$ cat config.mk
export PLATFORM = asap7
export DESIGN_NAME = pot_smoother
export DESIGN_NICKNAME = d
export VERILOG_FILES = /design/src/rtl/pot_smoother.sv
export SDC_FILE = /design/constraint.sdc
export NUM_CORES = 1
export LEC_CHECK = 0
export BUFFER_PORTS_ARGS = -buffer_cell BUFx4_ASAP7_75t_R
export CAP_MARGIN = 0
export CORE_MARGIN = 0.5
export CORE_UTILIZATION = 37
export CORNER = TC
export DETAILED_ROUTE_END_ITERATION = 6
export SKIP_CTS_REPAIR_TIMING = 1
export SLEW_MARGIN = 20
export SYNTH_ARGS = -nofsm -noshare
export SYNTH_HDL_FRONTEND = slang
export SYNTH_SLANG_ARGS = --single-unit
$ cat constraint.sdc
# times in ps, capacitances in fF
create_clock -name clk -period 1200 [get_ports clk]
set_clock_uncertainty 5 [all_clocks]
set_input_delay 60 -clock clk [delete_from_list [all_inputs] [get_ports clk]]
set_output_delay 60 -clock clk [all_outputs]
set_load 5 [all_outputs]
$ cat src/rtl/pot_smoother.sv
`default_nettype none
// ============================================================================
//  Module   : pot_smoother
//  Purpose  : Per-channel first-order IIR low-pass for the six slide-pot
//             registers (LP, B1, B2, B3, HP, VOLUME). One shared adder is
//             time-multiplexed across the channels. Each tick runs one sweep,
//             and a sweep updates one channel per clock.
//  Ports    : clk            system clock
//             rst            synchronous, active-high reset
//             tick           sweep request (1-cycle pulse)
//             POT_LP..POT_HP raw band pots, 12-bit unsigned
//             VOLUME         raw volume pot, 12-bit unsigned
//             SM_LP..SM_HP   smoothed band gains, 12-bit
//             SM_VOL         smoothed volume, 12-bit
//             sm_vld         1-cycle pulse when a sweep has finished
//             busy           high while a sweep is in progress
//  Params   : SHIFT    IIR coefficient 2^-SHIFT (1..6)
//             DEADBAND output hysteresis in LSBs (POT_DEADBAND_EN only)
//  Config   : define POT_DEADBAND_EN to enable output hysteresis
//  Revision : 1.0  initial release
// ============================================================================
module pot_smoother #(
   parameter int SHIFT    = 3,
   parameter int DEADBAND = 8
) (
   input  logic        clk,
   input  logic        rst,
   input  logic        tick,
   input  logic [11:0] POT_LP,
   input  logic [11:0] POT_B1,
   input  logic [11:0] POT_B2,
   input  logic [11:0] POT_B3,
   input  logic [11:0] POT_HP,
   input  logic [11:0] VOLUME,
   output logic [11:0] SM_LP,
   output logic [11:0] SM_B1,
   output logic [11:0] SM_B2,
   output logic [11:0] SM_B3,
   output logic [11:0] SM_HP,
   output logic [11:0] SM_VOL,
   output logic        sm_vld,
   output logic        busy
);

   localparam int AW = 12 + SHIFT;

`ifdef POT_DEADBAND_EN
   localparam logic DB_EN = 1'b1;
`else
   localparam logic DB_EN = 1'b0;
`endif

   typedef enum logic [0:0] {
      IDLE  = 1'b0,
      SWEEP = 1'b1
   } state_t;

   state_t          state;
   state_t          state_nxt;
   logic [2:0]      idx;
   logic [2:0]      idx_nxt;
   logic            wr;
   logic            last;
   logic            primed;

   logic [AW-1:0]   acc [0:5];
   logic [11:0]     sm  [0:5];

   logic [11:0]     x;
   logic [AW-1:0]   acc_cur;
   logic [11:0]     sm_cur;
   logic [AW-1:0]   acc_nxt;
   logic [11:0]     cand;
   logic [11:0]     diff;
   logic            sm_upd;

   // ------------------------------------------------------------------------
   // Sequencer: IDLE waits for tick; SWEEP writes channel idx on every edge.
   // Ticks that arrive during SWEEP are dropped, not queued.
   // ------------------------------------------------------------------------
   always_comb begin
      state_nxt = state;
      idx_nxt   = idx;
      wr        = 1'b0;
      last      = 1'b0;
      case (state)
         IDLE: begin
            if (tick) begin
               state_nxt = SWEEP;
               idx_nxt   = 3'd0;
            end
         end
         SWEEP: begin
            wr = 1'b1;
            if (idx == 3'd5) begin
               last      = 1'b1;
               state_nxt = IDLE;
               idx_nxt   = 3'd0;
            end else begin
               idx_nxt = idx + 3'd1;
            end
         end
         default: begin
            state_nxt = IDLE;
            idx_nxt   = 3'd0;
         end
      endcase
   end

   // ------------------------------------------------------------------------
   // Channel multiplexer feeding the shared datapath.
   // ------------------------------------------------------------------------
   always_comb begin
      x       = '0;
      acc_cur = '0;
      sm_cur  = '0;
      case (idx)
         3'd0: begin x = POT_LP; acc_cur = acc[0]; sm_cur = sm[0]; end
         3'd1: begin x = POT_B1; acc_cur = acc[1]; sm_cur = sm[1]; end
         3'd2: begin x = POT_B2; acc_cur = acc[2]; sm_cur = sm[2]; end
         3'd3: begin x = POT_B3; acc_cur = acc[3]; sm_cur = sm[3]; end
         3'd4: begin x = POT_HP; acc_cur = acc[4]; sm_cur = sm[4]; end
         3'd5: begin x = VOLUME; acc_cur = acc[5]; sm_cur = sm[5]; end
         default: begin x = '0; acc_cur = '0; sm_cur = '0; end
      endcase
   end

   // Shared adder. acc - (acc >> SHIFT) never underflows, and the sum is
   // bounded by 4095*2^SHIFT + 2^SHIFT - 1, which fits in AW bits.
   always_comb begin
      acc_nxt = acc_cur - (acc_cur >> SHIFT) + {{SHIFT{1'b0}}, x};
      cand    = acc_nxt[AW-1:SHIFT];
      diff    = (cand >= sm_cur) ? (cand - sm_cur) : (sm_cur - cand);
      // Rail values always pass so that a steady 0x000/0xFFF input is reached
      // exactly even from inside the hysteresis window.
      sm_upd  = !DB_EN || (diff > 12'(DEADBAND)) ||
                (cand == 12'h000) || (cand == 12'hFFF);
   end

   // ------------------------------------------------------------------------
   // State, accumulators and outputs.
   // ------------------------------------------------------------------------
   always_ff @(posedge clk) begin
      if (rst) begin
         state  <= IDLE;
         idx    <= 3'd0;
         sm_vld <= 1'b0;
         primed <= 1'b0;
         for (int i = 0; i < 6; i++) begin
            acc[i] <= '0;
            sm[i]  <= '0;
         end
      end else begin
         state  <= state_nxt;
         idx    <= idx_nxt;
         sm_vld <= last;
         if (last) begin
            primed <= 1'b1;
         end
         if (wr) begin
            for (int i = 0; i < 6; i++) begin
               if (idx == 3'(i)) begin
                  if (!primed) begin
                     // First sweep after reset: jump straight to the input
                     // so the outputs do not ramp up from zero.
                     acc[i] <= {x, {SHIFT{1'b0}}};
                     sm[i]  <= x;
                  end else begin
                     acc[i] <= acc_nxt;
                     if (sm_upd) begin
                        sm[i] <= cand;
                     end
                  end
               end
            end
         end
      end
   end

   assign busy   = (state == SWEEP);
   assign SM_LP  = sm[0];
   assign SM_B1  = sm[1];
   assign SM_B2  = sm[2];
   assign SM_B3  = sm[3];
   assign SM_HP  = sm[4];
   assign SM_VOL = sm[5];

endmodule
`default_nettype wire
$ cat asap7_excerpts/config.mk
# Excerpt of asap7/config.mk
# A value set with ?= is a default, which the design's own settings replace.
export DONT_USE_CELLS          = *x1p*_ASAP7* *xp*_ASAP7*
export DONT_USE_CELLS          += SDF* ICG*
export PLACE_DENSITY ?= 0.60
export MIN_ROUTING_LAYER       ?= M2
export MIN_CLK_ROUTING_LAYER   ?= M4
export MAX_ROUTING_LAYER       ?= M7
$ cat asap7_excerpts/tech.lef
# Excerpt of asap7/lef/asap7_tech_1x_201209.lef
LAYER M2
  TYPE ROUTING ;
  DIRECTION HORIZONTAL ;
  WIDTH 0.018 ;
  PITCH 0.045 0.036 ;
END M2
LAYER M3
  TYPE ROUTING ;
  DIRECTION VERTICAL ;
  PITCH 0.036 ;
  WIDTH 0.018 ;
END M3
LAYER M4
  TYPE ROUTING ;
  DIRECTION HORIZONTAL ;
  PITCH 0.048 ;
  WIDTH 0.024 ;
END M4
LAYER M5
  TYPE ROUTING ;
  DIRECTION VERTICAL ;
  PITCH 0.048 ;
  WIDTH 0.024 ;
END M5
LAYER M6
  TYPE ROUTING ;
  DIRECTION HORIZONTAL ;
  PITCH 0.064 ;
  WIDTH 0.032 ;
END M6
LAYER M7
  TYPE ROUTING ;
  DIRECTION VERTICAL ;
  PITCH 0.064 ;
  WIDTH 0.032 ;
  TYPE ROUTING ;
  DIRECTION VERTICAL ;
END M7
# Excerpt of asap7/lef/asap7sc7p5t_28_R_1x_220121a.lef
SITE asap7sc7p5t
  CLASS CORE ;
  SIZE 0.054 BY 0.270 ;
END asap7sc7p5t
$ cat asap7_excerpts/setRC.tcl
# Excerpt of asap7/setRC.tcl
# Resistance in kohm and capacitance in fF, per um of wire. Final timing uses extracted values instead.
set_layer_rc -layer M2 -resistance 4.62311E-02 -capacitance 1.84542E-01
set_layer_rc -layer M3 -resistance 3.63251E-02 -capacitance 1.53955E-01
set_layer_rc -layer M4 -resistance 2.03083E-02 -capacitance 1.89434E-01
set_layer_rc -layer M5 -resistance 1.93005E-02 -capacitance 1.71593E-01
set_layer_rc -layer M6 -resistance 1.18619E-02 -capacitance 1.76146E-01
set_layer_rc -layer M7 -resistance 1.25311E-02 -capacitance 1.47030E-01
set_wire_rc -signal -resistance 3.23151E-02 -capacitance 1.73323E-01
set_wire_rc -clock -resistance 5.13971E-02 -capacitance 1.44549E-01
$ cat asap7_excerpts/cells.lib
/* Excerpt of the cell library that the flow read, with its values unchanged. Cells: for some kinds
   of gate, the type with the most total area after synthesis of the first run. It also covers part
   of the worst setup path after synthesis of the first run. Delay tables are given for some arcs of
   that path, cut to the rows and columns near its slews and loads. Of an arc's conditions, only
   those that set its delay on the path are kept. Units and nominal conditions, the same in each
   file, are given once. Other cells, attributes and tables are omitted. */
/* asap7/lib/NLDM/asap7sc7p5t_AO_RVT_TT_nldm_211120.lib.gz */
library (asap7sc7p5t_AO_RVT_TT_nldm_211120) {
  delay_model : table_lookup;
  capacitive_load_unit (1,ff);
  leakage_power_unit : "1pW";
  time_unit : "1ps";
  voltage_unit : "1V";
  nom_temperature : 25;
  nom_voltage : 0.7;
  operating_conditions (PVT_0P7V_25C) {
    process : 1;
    temperature : 25;
    voltage : 0.7;
  }
  lu_table_template (delay_template_7x7_x1) {
    variable_1 : input_net_transition;
    variable_2 : total_output_net_capacitance;
  }
  cell (AOI221x1_ASAP7_75t_R) {
    area : 0.20412;
    pin (Y) {
      direction : output;
      function : "(!A1 * !B1 * !C) + (!A1 * !B2 * !C) + (!A2 * !B1 * !C) + (!A2 * !B2 * !C)";
      timing () {
        related_pin : "C";
        timing_sense : negative_unate;
        timing_type : combinational;
        when : "(A1 * !A2 * B1 * !B2)";
        cell_rise (delay_template_7x7_x1) {
          index_1 ("10, 20, 40");
          index_2 ("1.44, 2.88, 5.76, 11.52");
          values ( \
            "18.1556, 26.5795, 43.2508, 76.5586", \
            "21.1048, 29.4143, 46.2969, 79.5048", \
            "26.682, 35.8034, 52.5599, 85.8069" \
          );
        }
      }
    }
    pin (A1) {
      direction : input;
      capacitance : 0.882277;
    }
    pin (A2) {
      direction : input;
      capacitance : 0.835462;
    }
    pin (B1) {
      direction : input;
      capacitance : 0.88196;
    }
    pin (B2) {
      direction : input;
      capacitance : 0.841105;
    }
    pin (C) {
      direction : input;
      capacitance : 0.869254;
    }
  }
}
/* asap7/lib/NLDM/asap7sc7p5t_INVBUF_RVT_TT_nldm_220122.lib.gz */
library (asap7sc7p5t_INVBUF_RVT_TT_nldm_211120) {
  cell (BUFx2_ASAP7_75t_R) {
    area : 0.0729;
    leakage_power () {
      value : 136.426;
    }
    pin (Y) {
      direction : output;
      function : "A";
    }
    pin (A) {
      direction : input;
      capacitance : 0.534279;
    }
  }
}
/* asap7/lib/NLDM/asap7sc7p5t_OA_RVT_TT_nldm_211120.lib.gz */
library (asap7sc7p5t_OA_RVT_TT_nldm_211120) {
  lu_table_template (delay_template_7x7_x1) {
    variable_1 : input_net_transition;
    variable_2 : total_output_net_capacitance;
  }
  cell (OA211x2_ASAP7_75t_R) {
    area : 0.11664;
    pin (Y) {
      direction : output;
      function : "(A1 * B * C) + (A2 * B * C)";
      timing () {
        related_pin : "B";
        timing_sense : positive_unate;
        timing_type : combinational;
        when : "(A1 * A2 * C)";
        cell_fall (delay_template_7x7_x1) {
          index_1 ("5, 10, 20");
          index_2 ("1.44, 2.88");
          values ( \
            "35.09, 39.0991", \
            "36.8354, 40.8781", \
            "40.1358, 44.159" \
          );
        }
      }
    }
    pin (A1) {
      direction : input;
      capacitance : 0.488092;
    }
    pin (A2) {
      direction : input;
      capacitance : 0.516908;
    }
    pin (B) {
      direction : input;
      capacitance : 0.393812;
    }
    pin (C) {
      direction : input;
      capacitance : 0.404454;
    }
  }
  cell (OAI21x1_ASAP7_75t_R) {
    area : 0.11664;
    leakage_power () {
      value : 140.085;
    }
    pin (Y) {
      direction : output;
      function : "(!A1 * !A2) + (!B)";
    }
    pin (A1) {
      direction : input;
      capacitance : 1.1124;
    }
    pin (A2) {
      direction : input;
      capacitance : 0.952497;
    }
    pin (B) {
      direction : input;
      capacitance : 1.25069;
    }
  }
}
/* asap7/lib/NLDM/asap7sc7p5t_SEQ_RVT_TT_nldm_220123.lib */
library (asap7sc7p5t_SEQ_RVT_TT_nldm_220123) {
  lu_table_template (delay_template_7x7) {
    variable_1 : input_net_transition;
    variable_2 : total_output_net_capacitance;
  }
  cell (DFFHQNx1_ASAP7_75t_R) {
    area : 0.2916;
    leakage_power () {
      value : 229.737;
    }
    pin (QN) {
      direction : output;
      function : "IQN";
      timing () {
        related_pin : "CLK";
        timing_sense : non_unate;
        timing_type : rising_edge;
        cell_fall (delay_template_7x7) {
          index_1 ("5, 10");
          index_2 ("1.44, 2.88, 5.76");
          values ( \
            "50.6291, 58.9449, 71.3712", \
            "52.3665, 60.6831, 73.1098" \
          );
        }
      }
    }
    pin (CLK) {
      direction : input;
      capacitance : 0.474736;
    }
    pin (D) {
      direction : input;
      capacitance : 0.558822;
    }
    ff (IQN,IQNN) {
      clocked_on : "CLK";
      next_state : "!D";
    }
  }
}
/* asap7/lib/NLDM/asap7sc7p5t_SIMPLE_RVT_TT_nldm_211120.lib.gz */
library (asap7sc7p5t_SIMPLE_RVT_TT_nldm_211120) {
  lu_table_template (delay_template_7x7_x1) {
    variable_1 : input_net_transition;
    variable_2 : total_output_net_capacitance;
  }
  cell (FAx1_ASAP7_75t_R) {
    area : 0.20412;
    pin (CON) {
      direction : output;
      function : "(!A * !B) + (!A * !CI) + (!B * !CI)";
    }
    pin (SN) {
      direction : output;
      function : "(A * B * !CI) + (A * !B * CI) + (!A * B * CI) + (!A * !B * !CI)";
      timing () {
        related_pin : "CI";
        timing_sense : positive_unate;
        timing_type : combinational;
        when : "(A * !B)";
        cell_rise (delay_template_7x7_x1) {
          index_1 ("20, 40, 80");
          index_2 ("2.88, 5.76");
          values ( \
            "77.2825, 128.524", \
            "83.7153, 134.337", \
            "96.0809, 147.543" \
          );
        }
      }
    }
    pin (A) {
      direction : input;
      capacitance : 1.82696;
    }
    pin (B) {
      direction : input;
      capacitance : 1.99671;
    }
    pin (CI) {
      direction : input;
      capacitance : 1.49446;
    }
  }
  cell (NOR2x1_ASAP7_75t_R) {
    area : 0.08748;
    pin (Y) {
      direction : output;
      function : "(!A * !B)";
      timing () {
        related_pin : "B";
        timing_sense : negative_unate;
        timing_type : combinational;
        cell_fall (delay_template_7x7_x1) {
          index_1 ("80, 160");
          index_2 ("1.44, 2.88");
          values ( \
            "25.9605, 35.1044", \
            "34.8514, 47.2917" \
          );
        }
      }
    }
    pin (A) {
      direction : input;
      capacitance : 1.00136;
    }
    pin (B) {
      direction : input;
      capacitance : 1.01718;
    }
  }
  cell (XOR2x2_ASAP7_75t_R) {
    area : 0.16038;
    pin (Y) {
      direction : output;
      function : "(A * !B) + (!A * B)";
      timing () {
        related_pin : "A";
        timing_sense : negative_unate;
        timing_type : combinational;
        when : "B";
        cell_rise (delay_template_7x7_x1) {
          index_1 ("5, 10, 20, 40");
          index_2 ("1.44, 2.88, 5.76");
          values ( \
            "32.1664, 35.9781, 42.4961", \
            "33.7981, 37.603, 44.1245", \
            "37.0541, 40.8184, 47.3287", \
            "42.2355, 46.0374, 52.5525" \
          );
        }
      }
    }
    pin (A) {
      direction : input;
      capacitance : 0.920837;
    }
    pin (B) {
      direction : input;
      capacitance : 0.972031;
    }
  }
}
# Word level (Yosys, flattened, before mapping)
# Memory sizes are Yosys's and may differ from the RTL's.
# Index checks and enable logic that the tools add are counted.
[classes]
n_mul = 0
div_mod_pow = 0
addsub = 3
n_shift = 0
eq_ne = 6
n_mux = 87
n_lt_le_gt_ge = 0
n_reduce_logical = 1
bitwise_logic = 25
[ops]
columns = ["operator", "n"]
rows = [
  ["$mux W15", 12],
  ["$mux W12", 12],
  ["$pmux W15 S6", 1],
  ["$pmux W12 S6", 1],
  ["$mux W1", 57],
  ["$or A1 B1 Y1", 24],
  ["$add A15 B12 Y15", 1],
  ["$sub A15 B12 Y15", 1],
  ["$eq A3 B2 Y1 const B", 2],
  ["$eq A3 B3 Y1 const B", 2],
  ["$mux W3", 2],
  ["$pmux W3 S2", 1],
  ["$add A3 B1 Y3 const B", 1],
  ["$eq A3 B1 Y1 const B", 1],
  ["$logic_not A3 Y1", 1],
  ["$ne A2 B2 Y1 const B", 1],
  ["$pmux W1 S2", 1],
  ["$not A1 Y1", 1],
]
[totals]
n_memories = 2
register_bits = 6
out_inout_bits = 74
word_cells = 128
rom_bits = 0
latchBits = 0
mem_bits_rw = 162
input_bits = 75
[mem_list]
columns = ["name", "depth", "width", "read_ports", "rd_clocked_by_memory_dff", "write_ports", "line_no", "rtl"]
rows = [
  ["acc", 6, 15, 6, 0, 6, "66", "logic [AW-1:0] acc [0:5];"],
  ["sm", 6, 12, 6, 0, 6, "67", "logic [11:0] sm [0:5];"],
]

# Depth between registers and ports, before layout
# Gate-level depths: netlist of the first run.
[depth]
ltp_word = 7
mapped_depth = 18
mapped_depth_nobuf = 17

# Worst setup path before layout of the first run
# OpenSTA, ideal clock, no wires.
[synth_timing]
kind = "register -> register"
start = "register idx[0]"
end = "memory acc[5][12] (netlist bit)"
path_buffers = 3
slack_ps = 500.0
setup_ps = 20.5
arrival_time_ps = 674.5
required_ps = 1174.5
path_stages_with_launch = 19
synth_period_minus_slack_ps = 700.0
cell_sequence = "DFFHQNx1 -> BUFx6f -> AND3x1 -> BUFx2 -> BUFx2 -> AO32x1 -> AO221x1 -> AOI221x1 -> FAx1 -> NOR2x1 -> AO21x1 -> AO21x1 -> OA21x2 -> AO21x1 -> AO221x1 -> OA211x2 -> XOR2x2 -> OA21x2 -> AO32x1"
[synth_rtl]
columns = ["item", "line_no", "rtl"]
rows = [
  ["start, declared", "60", "logic [2:0] idx;"],
  ["start signal, assigned", "155", "idx <= idx_nxt;"],
  ["end, declared", "66", ""],
]

# The excerpt's cells in the synthesized netlist of the first run
[synth_cell_usage]
columns = ["lib_cell", "n", "total_area_um2"]
rows = [
  ["DFFHQNx1", 96, 27.994],
  ["BUFx2", 119, 8.675],
  ["OAI21x1", 49, 5.715],
  ["FAx1", 12, 2.449],
  ["XOR2x2", 14, 2.245],
  ["AOI221x1", 9, 1.837],
  ["NOR2x1", 20, 1.750],
  ["OA211x2", 4, 0.467],
  ["other types (31)", 452, 41.582],
  ["total", 775, 92.714],
]

# Slew, load and delay along the worst setup path after synthesis of the first run
# OpenSTA, ideal clock, no wires.
[synth_launch]
kind = "register -> register"
launch_clk_at_ps = 0.0
[synth_path_arcs]
columns = ["lib_cell", "arc", "edges", "input_transition_ps", "fanout", "output_load_fF", "cell_delay_ps"]
rows = [
  ["DFFHQNx1", "CLK -> QN", "rise -> fall", 0.0, 3, 2.97, 57.6],
  ["BUFx6f", "A -> Y", "fall -> fall", 35.5, 10, 5.63, 28.1],
  ["AND3x1", "C -> Y", "fall -> fall", 12.0, 7, 3.16, 26.3],
  ["BUFx2", "A -> Y", "fall -> fall", 24.3, 10, 4.98, 32.0],
  ["BUFx2", "A -> Y", "fall -> fall", 21.4, 10, 4.84, 30.8],
  ["AO32x1", "B1 -> Y", "fall -> fall", 20.8, 1, 0.48, 31.6],
  ["AO221x1", "C -> Y", "fall -> fall", 10.4, 1, 0.87, 31.4],
  ["AOI221x1", "C -> Y", "fall -> rise", 13.2, 2, 2.98, 28.1],
  ["FAx1", "CI -> SN", "rise -> rise", 48.1, 4, 4.09, 107.6],
  ["NOR2x1", "B -> Y", "rise -> fall", 121.4, 3, 2.80, 40.8],
  ["AO21x1", "B -> Y", "fall -> fall", 45.0, 1, 0.57, 29.1],
  ["AO21x1", "A2 -> Y", "fall -> fall", 9.9, 2, 1.53, 23.6],
  ["OA21x2", "A1 -> Y", "fall -> fall", 15.4, 4, 2.98, 30.2],
  ["AO21x1", "A1 -> Y", "fall -> fall", 16.5, 2, 1.34, 25.9],
  ["AO221x1", "A2 -> Y", "fall -> fall", 13.9, 1, 0.39, 29.9],
  ["OA211x2", "B -> Y", "fall -> fall", 10.0, 2, 1.39, 36.7],
  ["XOR2x2", "A -> Y", "fall -> rise", 15.8, 1, 0.58, 33.4],
  ["OA21x2", "A2 -> Y", "rise -> rise", 9.1, 6, 3.29, 26.3],
  ["AO32x1", "A3 -> Y", "rise -> rise", 20.2, 1, 0.56, 25.0],
]
[synth_path_end]
arrival_time_ps = 674.5
required_ps = 1174.5
slack_ps = 500.0

==> metrics.yaml, run 1 <==
layout-drive-gt1-share: 0.3366
slew-limit-headroom: 0.2651
path_buf_inv: 3
final_area_um2: 104.8
total_leakage_power_nw: 99.08
crit_path_end_kind: "register"
timing.hold.worst.class: "primary input to register"
layout.filler_cells: 1213
ys_warn_count: 1
worst_path_most_repeated_cell: "AO221x1"
grt_overflow: 0
avgViaCountPerCell: 7.839
cts-buffers-inserted: 9
detail-route-antenna-nets: 0
avgSynthCellArea_um2: 0.1196
worstMarginPinSlew_ps: 235.2
num_clock_sinks: 96
critical_path.top_delay_family: "compound AO/OA/AOI/OAI gates"
worst_setup_hold_path_clk_slew_ps: 32
combined_area_of_the_multi_input_logic_cells_um2: 50.55
startpoint: "idx[2]"
finalHoldViolCount: 0
dr.pass1.iters: 4
cp_cell_sequence: "INVx1 -> AND3x1 -> BUFx3 -> AO32x1 -> AO221x1 -> AO221x1 -> INVx1 -> FAx1 -> XOR2x2 -> AND2x2 -> AND2x2 -> NAND2x1 -> OAI21x1 -> AO221x1 -> XNOR2x1 -> OAI21x1 -> AO32x2"
cts-root-to-sink-buffers: 2
area_share_of_the_leading_cell_type_in_the_synthesized_netlist: 0.3019
core_region_area_um2: 246.9
post-dp-hpwl_um: 1944
worst_path_largest_cell_delay_ps: 141
final.setup.tns_ps: 0
ys_seq_elements: 96
gp_congestion: 0.6023
nNetsFinal: 902
synth_fa_ha_area_frac: 0.03633
io-pin-count: 149
synthMostInstantiatedCell: "BUFx2"
critical_path.max_fanout: 16
post-route-period-util: 0.6705
total_die_area_um2: 283.2
max-vdd-ir-drop_v: 0.0007671
outcome: "completed"
endpoint_of_the_worst_register_to_register_path: "acc[5][13]"
synth-simple-area-share: 0.1467
yosysUniqueCellTypes: 39
yosys.area.top_type: "DFFHQNx1"
first_global_vias: 6493
max_freq_ghz: 1.243
count_of_maximum_capacitance_violations: 0
area_growth_pct: 13.07
synth-compound-area-share: 0.3205
routed_wl_um: 2605
netlist_top_cells_count: "119 x BUFx2, 113 x INVx1, 96 x DFFHQNx1, 55 x OR3x1, 49 x OAI21x1"
cpMaxStageDelayCell: "FAx1"
reg2reg_setup_slack_ps: 395
area.sequential_um2: 27.99
grt_start_max_net_pins: 66
required_ps: 1261
synth_xor_xnor_area_share: 0.04167
grt_setup_unrepaired: "no"
tritoncts: "built"
ys_seq_area_frac: 0.3019
maxSlewViolCount: 0
critical_path_depth: 17
synth.top_cells.by_area: "DFFHQNx1 30%, BUFx2 9.4%, OAI21x1 6.2%"
detail_route.drc_violations: 0
synthFlopType: "DFFHQNx1"
synth_comb_area_leader: "compound AO/OA/AOI/OAI gates"
global_route_wire_length_before_repair_um: 3799
latest_clock_arrival_within_the_worst_skew_pair_ps: 70
wl_per_cell_um: 2.783
initial_utilization: 0.3755
row_count: 58
syn_area_um2: 92.71
cts_root_buf: "BUFx4"
io_buffers: 148
worstReg2RegStart: "idx[2]"
dr_total_vias: 7337
antenna_cells_inserted: 0
initialDrtViolationCount: 224
rr_worst_depth: 17
final_setup_violations: 0
die_height_um: 16.83
data_arrival_time_of_the_worst_path_ps: 865
crit_path_end: "acc[5][13]"
dieWidth_um: 16.83
timing.final.crit_period_ps: 804.5
syn-num-nets: 862
synthArstFlopShare: 0
critical_path.startpoint_type: "register"
htree_num_levels: 3
critical_path_class: "register to register"
netlist_instances: 775
placement.cell_area_um2: 102.3
global_route.usage.total: 0.1105
cellPowerDensity_mw_per_mm2: 2618
-- area by class of cell --
cell class,instances,area share
Multi-Input combinational cell,441,0.4822
Sequential cell,96,0.2670
Timing Repair Buffer,153,0.1494
Inverter,114,0.04771
Tap cell,116,0.03227
Clock buffer,12,0.01599
Clock inverter,4,0.005424
-- how the worst min path moves through the flow --
stage / end / from / cells past startpoint / slack (ps)
after floorplan: acc[5][0] / acc[5][0] / 1 / 46
after global placement: acc[3][5] / acc[3][5] / 1 / 48
after detailed placement: acc[3][5] / acc[3][5] / 1 / 48
after CTS: busy / tick / 3 / 29
after global routing: busy / tick / 3 / 26
final: busy / tick / 3 / 31
-- cells in the final DEF (no fill, tap or decap), drive strengths merged, types with 14 or more instances in the layout --
master / Yosys / routed
AO32: 28 / 28
AO21: 45 / 45
OAI22: 16 / 16
INV: 114 / 117
AND2: 23 / 23
DFFHQN: 96 / 96
NAND2: 28 / 28
BUF: 124 / 165
AO22: 17 / 17
NOR2: 20 / 20
AO221: 32 / 32
OR3: 55 / 55
OA21: 35 / 35
OAI21: 49 / 49
XOR2: 14 / 14
-- report_power, final --
part	internal, W	total, W	switching, W
combinational	0.0000573	0.000113	0.0000554
sequential	0.0000967	0.0000981	0.00000138
clock	0.0000287	0.0000636	0.0000349
-- worst min-delay path, stage by stage --
cell    delay (ps)
BUFx4           22
OR2x2           23
AND2x2          19
-- sequential cells by signal, indices dropped and copies added (netlist names) --
register	count
busy	1
sm	13
sm_vld	1
idx	3
primed	1
acc	77
-- metal layers --
layer  share of wire  up-vias  track usage  routed length, um
M5             0.025        0      0.02279                 64
M7                 0        -            0                  0
M3              0.47      513       0.2144               1214
M2              0.41     4060       0.2741               1065
M4              0.10      102      0.02788                260
M6                 0        0            0                  0
M1                 -     2662            -                  -
-- logic make-up (layout without fill, tap and decap cells) --
family | Yosys count | after routing
xor gates and xnor gates | 24 | 24
DFF | 96 | 96
and+or+nand+nor | 153 | 153
adders and majority gates | 19 | 19
AOI/OAI and AO/OA | 245 | 245
buffers and inverters | 238 | 283
-- through the flow --
step	hold WS (ps)	setup WS [ps]	total power, W	cells	utilization
after floorplan	46.07	500.0	0.0001985	775	-
after global placement	47.56	416.2	0.0002149	918	0.4143
after detailed placement	47.89	411.1	0.0002144	918	0.4143
after CTS	29.34	403.4	0.0002749	934	0.4234
after global routing	26.40	370.9	0.0002819	936	0.4245
final	30.56	395.5	0.0002745	936	0.4245
Power figures use the tool's default switching activity.
==> run 2: changes to the inputs <==
- clock period: 1200 -> 830 ps (I/O delays scaled with it)
==> metrics.yaml, run 2 (synthesized netlist as in run 1, its figures left out) <==
maxSlewViolCount: 0  # unchanged
data_arrival_time_of_the_worst_path_ps: 851  # was 865 ps
max_freq_ghz: 1.252  # was 1.243 GHz
grt_start_max_net_pins: 66  # unchanged
grt_setup_unrepaired: "no"  # unchanged
htree_num_levels: 3  # unchanged
p_int_w: 0.0002521  # was 0.0001827 W
global_route_wire_length_before_repair_um: 3802  # was 3799 um
avgViaCountPerCell: 7.851  # was 7.839
first_global_vias: 6493  # unchanged
global_route.usage.total: 0.1100  # was 0.1105
worst_setup_hold_path_clk_slew_ps: 29  # was 32 ps
critical_path.max_fanout: 16  # unchanged
total_die_area_um2: 283.2  # unchanged
slew-limit-headroom: 0.2937  # was 0.2651
crit_path_end_kind: "register"  # unchanged
reg_top3: "acc: 77 flops, sm: 13 flops, idx: 3 flops"  # unchanged
routed_wl_um: 2605  # unchanged
post-dp-hpwl_um: 1983  # was 1944 um
power.clock.fraction: 0.205  # was 0.232
leading_cell_type_in_the_layout_fill_and_taps_excluded: "BUFx4"  # unchanged
total_leakage_power_nw: 99.13  # was 99.08 nW
tritoncts: "built"  # unchanged
required_ps: 882  # was 1261 ps
cts-root-to-sink-buffers: 2  # unchanged
layout.filler_cells: 1236  # was 1213
relative_contribution_of_sequential_cells_to_total_power: 0.370  # was 0.357
worstMarginPinSlew_ps: 226.0  # was 235.2 ps
layout-drive-gt1-share: 0.3398  # was 0.3366
cellPowerDensity_mw_per_mm2: 3655  # was 2618 mW/mm^2
core_region_area_um2: 246.9  # unchanged
row_count: 58  # unchanged
power.combinational.fraction: 0.425  # was 0.411
cts-buffers-inserted: 9  # unchanged
io_buffers: 148  # unchanged
dr.pass1.iters: 4  # unchanged
grt_overflow: 0  # unchanged
cts_root_buf: "BUFx4"  # unchanged
final.setup.tns_ps: 0  # unchanged
critical_path.startpoint_type: "register"  # unchanged
most-common-layout-cells: "157 x BUFx4, 113 x INVx1, 96 x DFFHQNx1, 55 x OR3x1, 49 x OAI21x1"  # unchanged
post-route-period-util: 0.9625  # was 0.6705
largest_reg_flops: 77  # unchanged
gp_congestion: 0.6590  # was 0.6023
nNetsFinal: 906  # was 902
area_growth_pct: 13.24  # was 13.07%
dieWidth_um: 16.83  # unchanged
timing.final.crit_period_ps: 798.9  # was 804.5 ps
wl_per_cell_um: 2.771  # was 2.783 um
dpl_worst_slack_ps: 38.94  # was 411.1 ps
dr_total_vias: 7380  # was 7337
detail_route.drc_violations: 0  # unchanged
worst_slack_ps: 31.12  # was 395.5 ps
finalHoldViolCount: 0  # unchanged
num_clock_sinks: 96  # unchanged
antenna_cells_inserted: 0  # unchanged
switchingPower_w: 0.0001316  # was 0.00009171 W
final_util: 0.4252  # was 0.4245
latest_clock_arrival_within_the_worst_skew_pair_ps: 68  # was 70 ps
layoutNonFillerInstCount: 940  # was 936
initialDrtViolationCount: 226  # was 224
detail-route-antenna-nets: 0  # unchanged
initial_utilization: 0.3755  # unchanged
place_inst: 922  # was 918
max-vdd-ir-drop_v: 0.001066  # was 0.0007671 V
register_with_the_highest_flop_count: "acc"  # unchanged
outcome: "completed"  # unchanged
critical_path_class: "register to register"  # unchanged
die_height_um: 16.83  # unchanged
final_setup_violations: 0  # unchanged
timing.hold.worst.class: "primary input to register"  # unchanged
io-pin-count: 149  # unchanged
count_of_maximum_capacitance_violations: 0  # unchanged
switching_share: 0.3429  # was 0.3341
[run 2: cell type report]
class,instances,area (um^2),area share
multi-input combinational,441,50.55,0.4815
sequential,96,27.99,0.2666
timing repair buffer,157,16.01,0.1525
inverter,114,5.001,0.04763
tap,116,3.383,0.03222
clock buffer,11,1.196,0.01139
clock inverter,5,0.8602,0.008193
[run 2: critical path: stages, from the launching register on]
cell and delay (ps):
DFFHQNx1 94, INVx1 48, AND3x1 61, BUFx3 45, AO32x1 34, AO221x1 34
AOI221x1 39, FAx1 100, FAx1 47, AO21x1 32, AO21x1 25, OA21x2 32
AO21x1 28, AO221x1 32, OA211x2 38, XOR2x2 34, OA21x2 29, AO32x1 26
[run 2: power by group through the flow]
| stage | clock network, W | registers (W) | logic, W |
|---|---|---|---|
| after global routing | 0.0000838 | 0.000142 | 0.000170 |
| final | 0.0000786 | 0.000142 | 0.000163 |
| after global placement | 0 | 0.000148 | 0.000162 |
| after CTS | 0.0000792 | 0.000142 | 0.000162 |
| after detailed placement | 0 | 0.000148 | 0.000162 |
| after floorplan | 0 | 0.000148 | 0.000139 |
[run 2: final timing paths]
kind             start         end  slack, ps  depth (start not counted)
max             idx[2]  acc[5][12]         31                         17
min               tick        busy         15                          3
max reg2reg     idx[2]  acc[5][12]         31                         17
min reg2reg  acc[5][5]   acc[5][5]         47                          1
[run 2: metrics by stage]
step / hold WS (ps) / instance area, um^2 / total power, W
6_report: 14.63 / 105.0 / 0.0003838
3_3_place_gp: 47.14 / 102.6 / 0.0003102
3_5_place_dp: 47.50 / 102.6 / 0.0003100
4_1_cts: 11.46 / 104.7 / 0.0003836
5_1_grt: 9.064 / 105.0 / 0.0003956
2_1_floorplan: 46.07 / 92.71 / 0.0002870
[run 2: routing by layer]
metal	up-vias	wire, um	track usage
M6	0	0	0
M2	4052	1035	0.2695
M4	101	269	0.02663
M7	-	0	0
M5	0	80	0.02939
M3	557	1219	0.2116
M1	2670	-	-
==> run 3: changes to the inputs <==
- ABC_AREA: default -> 1
- CORE_UTILIZATION: 37 -> 35
==> metrics.yaml, run 3 <==
outcome: "completed"  # unchanged
worstReg2RegStart: "idx[2]"  # unchanged
dpl_worst_slack_ps: 88.96  # was 38.94 ps
htree_num_levels: 3  # unchanged
ys_seq_area_frac: 0.2846  # was 0.3019
slew-limit-headroom: 0.2833  # was 0.2937
num_clock_sinks: 96  # unchanged
dieWidth_um: 17.76  # was 16.83 um
hold_path_end: "busy"  # unchanged
register_with_the_highest_flop_count: "acc"  # unchanged
routed_wl_um: 2944  # was 2605 um
dr_total_vias: 8044  # was 7380
first_global_vias: 7082  # was 6493
critical_path.startpoint_type: "register"  # unchanged
globalRoutem4Util: 0.03436  # was 0.02663
synth_fa_ha_area_frac: 0.02623  # was 0.03633
synth_xor_xnor_area_share: 0.02282  # was 0.04167
row_count: 61  # was 58
reg_top3: "acc: 77 flops, sm: 13 flops, idx: 3 flops"  # unchanged
tritoncts: "built"  # unchanged
avgViaCountPerCell: 7.825  # was 7.851
cts-root-to-sink-buffers: 2  # unchanged
ys_seq_elements: 96  # unchanged
data_arrival_time_of_the_worst_path_ps: 804  # was 851 ps
layout-drive-gt1-share: 0.3068  # was 0.3398
timing.hold.worst.class: "primary input to register"  # unchanged
yosys.area.top_type: "DFFHQNx1"  # unchanged
finalHoldViolCount: 0  # unchanged
maxSlewViolCount: 0  # unchanged
grt_setup_unrepaired: "no"  # unchanged
required_ps: 878  # was 882 ps
count_of_maximum_capacitance_violations: 0  # unchanged
io_buffers: 148  # unchanged
synth-simple-area-share: 0.2472  # was 0.1467
detail_route.drc_violations: 0  # unchanged
wl_per_cell_um: 2.864  # was 2.771 um
crit_path_end_kind: "register"  # unchanged
critical_path.top_delay_family: "compound AO/OA/AOI/OAI gates"  # unchanged
io-pin-count: 149  # unchanged
synth-compound-area-share: 0.2635  # was 0.3205
netlist_instances: 842  # was 775
syn_area_um2: 98.37  # was 92.71 um^2
grt_overflow: 0  # unchanged
total_leakage_power_nw: 105.4  # was 99.13 nW
post-dp-hpwl_um: 2184  # was 1983 um
critical_path_class: "register to register"  # unchanged
latest_clock_arrival_within_the_worst_skew_pair_ps: 72  # was 68 ps
synthFlopType: "DFFHQNx1"  # unchanged
max-vdd-ir-drop_v: 0.001235  # was 0.001066 V
layout.filler_cells: 1370  # was 1236
worst_path_largest_cell_delay_ps: 121  # was 100 ps
synthMostInstantiatedCell: "INVx1"  # was BUFx2
largest_reg_flops: 77  # unchanged
final.setup.tns_ps: 0  # unchanged
final_util: 0.4099  # was 0.4252
area_growth_pct: 14.53  # was 13.24%
path_buf_inv: 3  # was 2
netlist_top_cells_count: "149 x INVx1, 107 x BUFx2, 96 x DFFHQNx1, 75 x AO32x1, 72 x NAND2x1"  # was 119 x BUFx2, 113 x INVx1, 96 x DFFHQNx1, 55 x OR3x1, 49 x OAI21x1
final_setup_violations: 0  # unchanged
most-common-layout-cells: "157 x BUFx4, 149 x INVx1, 95 x DFFHQNx1, 75 x AO32x1, 72 x NAND2x1"  # was 157 x BUFx4, 113 x INVx1, 96 x DFFHQNx1, 55 x OR3x1, 49 x OAI21x1
cp_cell_sequence: "NAND3x2 -> INVx1 -> BUFx3 -> AOI22x1 -> OA21x2 -> OA211x2 -> FAx1 -> NAND2x1 -> AO21x1 -> AO21x1 -> AND3x1 -> NOR2x1 -> INVx1 -> AOI21x1 -> OA21x2 -> XOR2x2 -> NOR2x1 -> OAI22x1"  # was INVx1 -> AND3x1 -> BUFx3 -> AO32x1 -> AO221x1 -> AOI221x1 -> FAx1 -> FAx1 -> AO21x1 -> AO21x1 -> OA21x2 -> AO21x1 -> AO221x1 -> OA211x2 -> XOR2x2 -> OA21x2 -> AO32x1
nNetsFinal: 988  # was 906
avgSynthCellArea_um2: 0.1168  # was 0.1196 um^2
endpoint_of_the_worst_register_to_register_path: "sm[0][9]"  # was acc[5][12]
globalRoute.busiestLayer: "M2"  # unchanged
critical_path.max_fanout: 29  # was 16
worstMarginPinSlew_ps: 229.3  # was 226.0 ps
antenna_cells_inserted: 0  # unchanged
synthArstFlopShare: 0  # unchanged
cts-buffers-inserted: 9  # unchanged
grt_util_m3: 0.2083  # was 0.2116
reg2reg_setup_slack_ps: 74  # was 31 ps
yosysUniqueCellTypes: 35  # was 39
grt_start_max_net_pins: 30  # was 66
rr_worst_depth: 18  # was 17
detail-route-antenna-nets: 0  # unchanged
initialDrtViolationCount: 165  # was 226
post-route-period-util: 0.9111  # was 0.9625
global_route.usage.total: 0.1118  # was 0.1100
global_route_wire_length_before_repair_um: 4244  # was 3802 um
worst_setup_hold_path_clk_slew_ps: 33  # was 29 ps
startpoint: "idx[2]"  # unchanged
cellPowerDensity_mw_per_mm2: 3332  # was 3655 mW/mm^2
syn-num-nets: 929  # was 862
timing.final.crit_period_ps: 756.2  # was 798.9 ps
dr.pass1.iters: 4  # unchanged
synth_comb_area_leader: "compound AO/OA/AOI/OAI gates"  # unchanged
initial_utilization: 0.3579  # was 0.3755
area.sequential_um2: 28.01  # was 27.99 um^2
die_height_um: 17.76  # was 16.83 um
cts_root_buf: "BUFx4"  # unchanged
leading_cell_type_in_the_layout_fill_and_taps_excluded: "BUFx4"  # unchanged
power.total_w: 0.0003754  # was 0.0003838 W
area_share_of_the_leading_cell_type_in_the_synthesized_netlist: 0.2846  # was 0.3019
hold_sp: "tick"  # unchanged
max_freq_ghz: 1.322  # was 1.252 GHz
synth.top_cells.by_area: "DFFHQNx1 28%, AO32x1 8.9%, BUFx2 7.9%"  # was DFFHQNx1 30%, BUFx2 9.4%, OAI21x1 6.2%
combined_area_of_the_multi_input_logic_cells_um2: 55.07  # was 50.55 um^2
worst_slack_ps: 73.78  # was 31.12 ps
cells_on_worst_hold_path: 4  # was 3
ys_warn_count: 1  # unchanged
cpMaxStageDelayCell: "DFFHQNx2"  # was FAx1
grt_use_m2: 0.2820  # was 0.2695
gp_congestion: 0.5885  # was 0.6590
core_region_area_um2: 274.8  # was 246.9 um^2
total_die_area_um2: 315.6  # was 283.2 um^2
-- run 3: layout make-up --
| type | count | area share |
|---|---|---|
| Multi-Input combinational cell | 481 | 0.4888 |
| Sequential cell | 96 | 0.2486 |
| Timing Repair Buffer | 160 | 0.1438 |
| Inverter | 153 | 0.06018 |
| Tap cell | 122 | 0.03158 |
| Clock inverter | 7 | 0.01889 |
| Clock buffer | 9 | 0.008153 |
-- run 3: worst max path at each step --
stage,to,slack (ps),depth (start not counted)
detailed placement,sm[0][9],89,18
global route,sm[0][9],52,18
floorplan,acc[5][12],168,21
finish,sm[0][9],74,18
global placement,acc[4][12],105,18
CTS,sm[0][9],80,18
-- run 3: per-layer routing --
metal | vias to the layer above | wire, um
M1 | 2853 | -
M2 | 4371 | 1140
M3 | 717 | 1335
M4 | 103 | 391
M5 | 0 | 76
M6 | 0 | 0
M7 | - | 0
-- run 3: per-stage QoR --
step	cell area [um^2]	hold slack, ps	std cells
after floorplan	98.37	46.35	842
after global placement	109.5	47.48	1011
after detailed placement	109.5	47.59	1011
after CTS	112.6	-2.320	1027
after global routing	112.7	12.62	1028
final	112.7	15.31	1028
-- run 3: worst reg2reg max path: cells and delay by family (launching register included) --
kind                       cells  stage delay (ps)
AOI/OAI and AO/OA              8              197
xor gates and xnor gates       1               33
adders and majority gates      1               73
buffers and inverters          3              132
DFF                            1              121
and+or+nand+nor                5              180
-- run 3: report_power, final --
| group | total, W | internal [W] | switching (W) | leakage, nW |
|---|---|---|---|---|
| Sequential | 0.000140 | 0.000139 | 0.00000156 | 21.1 |
| Combinational | 0.000147 | 0.0000613 | 0.0000852 | 82.0 |
| Clock | 0.0000885 | 0.0000276 | 0.0000609 | 2.35 |
-- run 3: kinds of logic after synthesis --
group	count (synthesis)
and+or+nand+nor	241
DFF	96
adders and majority gates	13
xor gates and xnor gates	14
buffers and inverters	265
AOI/OAI and AO/OA	213
